File: config.mk
export PLATFORM = asap7
export DESIGN_NAME = tmul_result_drain
export DESIGN_NICKNAME = d
export VERILOG_FILES = /design/src/rtl/tmul_result_drain.sv
export SDC_FILE = /design/constraint.sdc
export NUM_CORES = 2
export LEC_CHECK = 0
export BUFFER_PORTS_ARGS = -buffer_cell BUFx2_ASAP7_75t_R
export CAP_MARGIN = 30
export CORE_MARGIN = 1
export CORE_UTILIZATION = 54
export CORNER = BC
export DETAILED_ROUTE_END_ITERATION = 8
export PLACE_DENSITY = 0.81
export SLEW_MARGIN = 20
export SYNTH_ARGS = -nofsm -noshare
export SYNTH_HDL_FRONTEND = slang
export SYNTH_SLANG_ARGS = --single-unit
File: constraint.sdc
# times in ps, capacitances in fF
create_clock -name clk -period 190 [get_ports clk]
set_input_delay 28.5 -clock clk [delete_from_list [all_inputs] [get_ports clk]]
set_output_delay 28.5 -clock clk [all_outputs]
set_load 10 [all_outputs]
File: src/rtl/tmul_result_drain.sv
// Result drain for the tile-multiply array: credit-gated issue, fixed-latency capture, ordered FIFO output.
// Optional build macro TMUL_DRAIN_NAN_FLAG_EN adds a per-row FP16 NaN flag (out_nan) carried alongside out_data.
module tmul_result_drain #(
  parameter int unsigned LATENCY       = 15,
  parameter int unsigned DEPTH         = 4,
  parameter int unsigned ROWS_PER_TILE = 16
) (
  input  logic         clk,
  input  logic         rst_n,
  input  logic         issue_valid,
  output logic         issue_ready,
  input  logic [511:0] row_product,
  output logic         out_valid,
  input  logic         out_ready,
  output logic [511:0] out_data,
  output logic         out_last,
`ifdef TMUL_DRAIN_NAN_FLAG_EN
  output logic         out_nan,
`endif
  output logic         issue_err
);

  localparam int unsigned PW = (DEPTH > 1) ? $clog2(DEPTH) : 1;
  localparam int unsigned CW = $clog2(DEPTH + 1);
  localparam int unsigned RW = (ROWS_PER_TILE > 1) ? $clog2(ROWS_PER_TILE) : 1;
  localparam int unsigned DW = 512;
  localparam int unsigned LANES = 32;

  logic [LATENCY-1:0] tok;
  logic               accept;
  logic               capture;
  logic               pop;
  logic [CW-1:0]      fifo_count;
  logic [CW-1:0]      fifo_count_n;
  logic [CW-1:0]      inflight_count;
  logic [CW-1:0]      inflight_count_n;
  logic [CW:0]        credit_total_n;
  logic [PW-1:0]      wr_ptr;
  logic [PW-1:0]      rd_ptr;
  logic [RW-1:0]      row_cnt;
  logic               row_is_last;

  logic [DW-1:0] mem_data [DEPTH];
  logic          mem_last [DEPTH];

  assign accept      = issue_valid & issue_ready;
  assign capture     = tok[LATENCY-1];
  assign pop         = out_valid & out_ready;
  assign row_is_last = (row_cnt == RW'(ROWS_PER_TILE - 1));

  function automatic logic [PW-1:0] ptr_inc(input logic [PW-1:0] p);
    return (p == PW'(DEPTH - 1)) ? '0 : p + PW'(1);
  endfunction

  // Next-state occupancy; a capture moves a credit from in-flight to buffered.
  always_comb begin
    fifo_count_n     = fifo_count;
    inflight_count_n = inflight_count;
    case ({capture, pop})
      2'b10:   fifo_count_n = fifo_count + CW'(1);
      2'b01:   fifo_count_n = fifo_count - CW'(1);
      default: fifo_count_n = fifo_count;
    endcase
    case ({accept, capture})
      2'b10:   inflight_count_n = inflight_count + CW'(1);
      2'b01:   inflight_count_n = inflight_count - CW'(1);
      default: inflight_count_n = inflight_count;
    endcase
    credit_total_n = {1'b0, fifo_count_n} + {1'b0, inflight_count_n};
  end

  // Token pipe, counters, pointers and registered status outputs.
  always_ff @(posedge clk) begin
    if (!rst_n) begin
      tok            <= '0;
      fifo_count     <= '0;
      inflight_count <= '0;
      wr_ptr         <= '0;
      rd_ptr         <= '0;
      row_cnt        <= '0;
      issue_err      <= 1'b0;
      out_valid      <= 1'b0;
      issue_ready    <= 1'b1;
    end else begin
      tok[0] <= accept;
      for (int unsigned i = 1; i < LATENCY; i++) begin
        tok[i] <= tok[i-1];
      end
      fifo_count     <= fifo_count_n;
      inflight_count <= inflight_count_n;
      if (capture) begin
        wr_ptr  <= ptr_inc(wr_ptr);
        row_cnt <= row_is_last ? '0 : row_cnt + RW'(1);
      end
      if (pop) begin
        rd_ptr <= ptr_inc(rd_ptr);
      end
      issue_err   <= issue_err | (issue_valid & ~issue_ready);
      out_valid   <= (fifo_count_n != '0);
      issue_ready <= (credit_total_n < (CW + 1)'(DEPTH));
    end
  end

  // Storage is not reset; the read side is masked by out_valid.
  always_ff @(posedge clk) begin
    if (rst_n && capture) begin
      mem_data[wr_ptr] <= row_product;
      mem_last[wr_ptr] <= row_is_last;
    end
  end

  assign out_data = out_valid ? mem_data[rd_ptr] : '0;
  assign out_last = out_valid & mem_last[rd_ptr];

`ifdef TMUL_DRAIN_NAN_FLAG_EN
  logic mem_nan [DEPTH];

  // FP16 NaN: all-ones exponent with a non-zero mantissa in any lane.
  function automatic logic row_has_nan(input logic [DW-1:0] r);
    logic any;
    any = 1'b0;
    for (int unsigned l = 0; l < LANES; l++) begin
      if (r[16*l+10 +: 5] == 5'h1F && r[16*l +: 10] != 10'h000) begin
        any = 1'b1;
      end
    end
    return any;
  endfunction

  always_ff @(posedge clk) begin
    if (rst_n && capture) begin
      mem_nan[wr_ptr] <= row_has_nan(row_product);
    end
  end

  assign out_nan = out_valid & mem_nan[rd_ptr];
`endif

  // The credit scheme guarantees a free slot at every capture.
  always_ff @(posedge clk) begin
    if (rst_n) begin
      overflow_chk: assert (!(capture && !pop && fifo_count == CW'(DEPTH)));
    end
  end

endmodule

---- After elaboration in Yosys (flattened, before gate mapping) ----
Memory sizes are Yosys's and may differ from the RTL's. A register that Yosys moved wholly into a read port is not among the register bits.
Cells that the tools add are included.
storage, ports and cells
  word-level logic and storage cells ...... 47
  flip-flop bits (word level) ............. 32
  input bits .............................. 516
  memory bits (writable) .................. 2052
  memories ................................ 2
cells by class
  reductions and logical operators ........ 2
  order comparisons ....................... 1
  add/sub/neg operators ................... 8
  bitwise gates (word level) .............. 6
  equal/unequal tests ..................... 7
  mux-type cells .......................... 12
memory list
  memory    words  bits a word  rd ports  clocked after Yosys merged registers in  wr ports  RTL line  text
  mem_data  4      512          1         1                                        1         43        logic [DW-1:0] mem_data [DEPTH];
  mem_last  4      1            1         1                                        1         44        logic mem_last [DEPTH];
operator list
  cell                                                                   number
  512-bit two-way mux                                                    1
  2-bit two-way mux                                                      6
  3-bit case mux with 2 select lines                                     2
  2-bit == test (second input constant)                                  4
  3-bit by 1-bit adder with 3-bit output (second input constant)         2
  3-bit by 1-bit subtractor with 3-bit output (second input constant)    2
  2-bit by 1-bit adder with 2-bit output (second input constant)         2
  3-bit by 3-bit adder with 4-bit output                                 1
  4-bit by 1-bit adder with 4-bit output (second input constant)         1
  1-bit AND                                                              4
  2-bit by 1-bit == test with 1-bit output (second input constant)       2
  4-bit == test (second input constant)                                  1
  4-bit by 3-bit < comparator with 1-bit output (second input constant)  1
  4-bit two-way mux                                                      1
  3-bit nonzero test                                                     1
  1-bit two-way mux                                                      2
  1-bit logical AND                                                      1
  1-bit inverter                                                         1
  1-bit bitwise OR                                                       1

---- Depth between registers and ports, before layout ----
  word-level depth ........................ 5
  depth in mapped cells ................... 7
  mapped depth without buffers ............ 6

---- Worst setup path before layout ----
OpenSTA, ideal clock, no wires.
  path kind ............................... flip-flop to output port
  start ................................... register (tool-made name)
  end ..................................... output out_data[247]
  data arrival time ....................... 175.9 ps
  stages on the path, launching flop included .. 8
  path buffers ............................ 4
  path slack .............................. -14.4 ps
  data required time ...................... 161.5 ps
  cells stage by stage .................... DFFHQNx1 -> BUFx6f -> BUFx3 -> BUFx3 -> BUFx3 -> NAND2x1 -> OA211x2 -> OA21x2
RTL lines
  element        RTL line  text
  end, declared  15        output logic [511:0] out_data,

==> results.toml <==
[outcome]
outcome = "finished with violations"
violations = "setup timing"

[die]
num_rows = 185
design.core.area_um2 = 2506
die_w_um = 52.21
die_y_um = 52.21
start_util_pct = 54.33
dieArea_um2 = 2726
num_io_pins = 1032

[global_route]
grt.total_usage_pct = 16.50
grt_first_pass_wirelength_mm = 57.97
grt_max_degree = 89
grt_overflow = 0
first_global_vias = 104000

[power_and_ir_drop]
p_leak_uw = 1.219
clock_power_share_pct = 30.6
internal_power_uw = 33760
switching_share_pct = 31.85
pwr-share-seq_pct = 36.4
powerDensity_nw_per_um2 = 28320
peakVddDrop_v = 0.01448
combPwrFrac_pct = 33.0
power.switching_uw = 15780

[clocking]
htree_levels = 3
root_buffer = "BUFx16f"
ctsLongestPathBuffers = 3
cts_buffers = 103
tritoncts = "done"
clk_latency_ps = 82
clkTransAtPathRegs_ps = 21
clkSinkCount = 2086

[placed_design]
portBuffers = 1031
dp_hpwl_mm = 23.12
post-place-cells = 12060
place_ws_ps = -72.08
gp_congestion = 0.6091
placed_cell_area_um2 = 1449

[synthesis]
yosysWarnings = 1
postSynthCellCount = 10730
synthFlopType = "DFFHQNx1"
synth.top_cells.by_area = "DFFHQNx1 45%, NOR2x1 13%, AO21x1 13%"
synthArstFlopShare_pct = 0
synth_commonest_cells = "2086 x DFFHQNx1, 2069 x NOR2x1, 2016 x AO21x1"
avgSynthCellArea_um2 = 0.1269
synth_top_cell_by_area = "DFFHQNx1"
yosys_register_bits = 2086
yosysSeqAreaShare_pct = 44.68
synthesis.nets = 11240
synth.most_common_cell = "DFFHQNx1"
synth.cell_area_um2 = 1361
synth_cell_types = 26
netlist.area_leader.share_pct = 44.68

[sta]
fin_crit_sh_pct = 195.9
fmax_mhz = 2686
setup_viol = 2224
rsz0062_at_grt = "yes"
relSlewSlack_pct = 49.23
holdWs_ps = 6.134
hold_violations = 0
drv_slew = 0
setup_ws_ps = -182.3
fin_skew_ps = 7.320
tightest_slew_ps = 162.5
period_minus_slack_ps = 372.3

[cells_and_area]
syn_to_final_growth_pct = 28.52
diodes = 0
postLayoutCellArea_um2 = 1750
final_cells = 15160
fillerInstances = 8530
fin_util_pct = 69.82
fin_nets = 15030
drive_gt1_share_pct = 43.60

[drt]
via_per_inst = 7.802
drc_errors = 0
dr.pass1.iters = 5
antenna_left = 0
via_count = 118200
drt_wl_total_mm = 42.57
drt_first_iter_violations = 3553
wire_per_inst_um = 2.809

[worst_setup_path]
crit_type = "reg2out"
start_kind = "flop"
cp-end-kind = "output port"
worstPathMaxFanout = 88
required_ps = 162
cp.arrival_ps = 344

[run]
drv_cap = 0

[min_path]
min_path_type = "in2reg"
==> layout make-up <==
| type | count | area (µm²) | share of cell area [%] |
|---|---|---|---|
| tap | 557 | 16.24 | 0.9283 |
| clock inverter | 35 | 6.197 | 0.3542 |
| inverter | 1037 | 45.52 | 2.602 |
| sequential | 2086 | 608.3 | 34.77 |
| timing repair buffer | 4537 | 387.5 | 22.15 |
| multi-input combinational | 6747 | 630.5 | 36.04 |
| clock buffer | 156 | 55.23 | 3.157 |
==> through the flow <==
stage               TNS (ps)  power, µW
finish                -93458      49540
global route         -126386      50190
CTS                   -97339      48400
detailed placement    -46180      32120
global placement      -40126      32060
floorplan              -1250      29140
==> metal layers <==
| metal | wire [µm] | track usage, % |
|---|---|---|
| M6 | 132 | 0.1877 |
| M3 | 21300 | 34.90 |
| M2 | 11640 | 33.43 |
| M7 | 39 | 0.03232 |
| M4 | 6877 | 6.405 |
| M5 | 2583 | 5.687 |
==> power by group through the flow <==
stage	registers [µW]	clock network, µW	logic (µW)
5_1_grt	18100	15500	16600
4_1_cts	18000	15000	15400
3_3_place_gp	18600	0	13500
3_5_place_dp	18600	0	13500
6_report	18100	15100	16300
2_1_floorplan	18500	0	10600
==> cell usage in the layout, fill, tap and decap left out, types with 3 or more instances in the layout <==
cell,count
BUFx12,12
BUFx6f,435
AND4x2,4
OR3x1,6
INVx5,9
BUFx24,112
DFFHQNx1,2084
CKINVDCx16,3
INVx1,1034
NAND2x2,19
BUFx12f,80
XNOR2x2,5
AND3x1,7
NOR2x1,2069
BUFx3,311
BUFx4f,67
AND2x2,13
AO21x2,40
BUFx16f,10
BUFx2,3656
INVx6,4
INVx3,14
OA211x2,1027
OA21x2,516
NAND2x1,1011
BUFx10,6
CKINVDCx5p33,3
AO21x1,2016
XOR2x2,6
==> cells by family after synthesis <==
logic type | Yosys count | synth area share, %
AO/OA/AOI/OAI | 3604 | 25.97
AND/OR/NAND/NOR | 3132 | 20.13
flip-flops | 2086 | 44.68
buffers and inverters | 1895 | 9.086
XOR/XNOR | 11 | 0.1296
==> registers in the layout (all words and copies together) (netlist names), named ones only <==
| signal | count |
|---|---|
| out_valid | 1 |
| fifo_count | 3 |
| inflight_count | 3 |
| rd_ptr | 2 |
| wr_ptr | 2 |
| row_cnt | 4 |
| issue_err | 1 |
| issue_ready | 1 |
| mem_last | 4 |
| tok | 15 |
| mem_data | 2048 |
==> worst max-delay path: stages, from the launching register on <==
cell and delay [ps]:
DFFHQNx3 56, BUFx6f 22, BUFx24 28, NAND2x1 28
OA211x2 25, OA21x2 18, BUFx2 26
==> final timing paths <==
path	from	slack (ps)	cells after the start	endpoint
setup / recovery	flop	-182	6	out_data[16]
hold / removal	row_product[93]	6	6	mem_data[0][93]
setup reg to reg	wr_ptr[0]	-47	7	mem_data[1][411]
hold reg to reg	tok[11]	27	1	tok[12]
==> what timing repair did <==
item,4_1_cts,5_1_grt
setup buffers,28,8
endpoints found under the setup margin,2115,2492
hold buffers,2461,374
resized for setup,459,251
hold endpoints to repair,2083,426
gates cloned,28,9
pin swaps,73,61
Note: power is estimated with default switching activity, not from simulation.
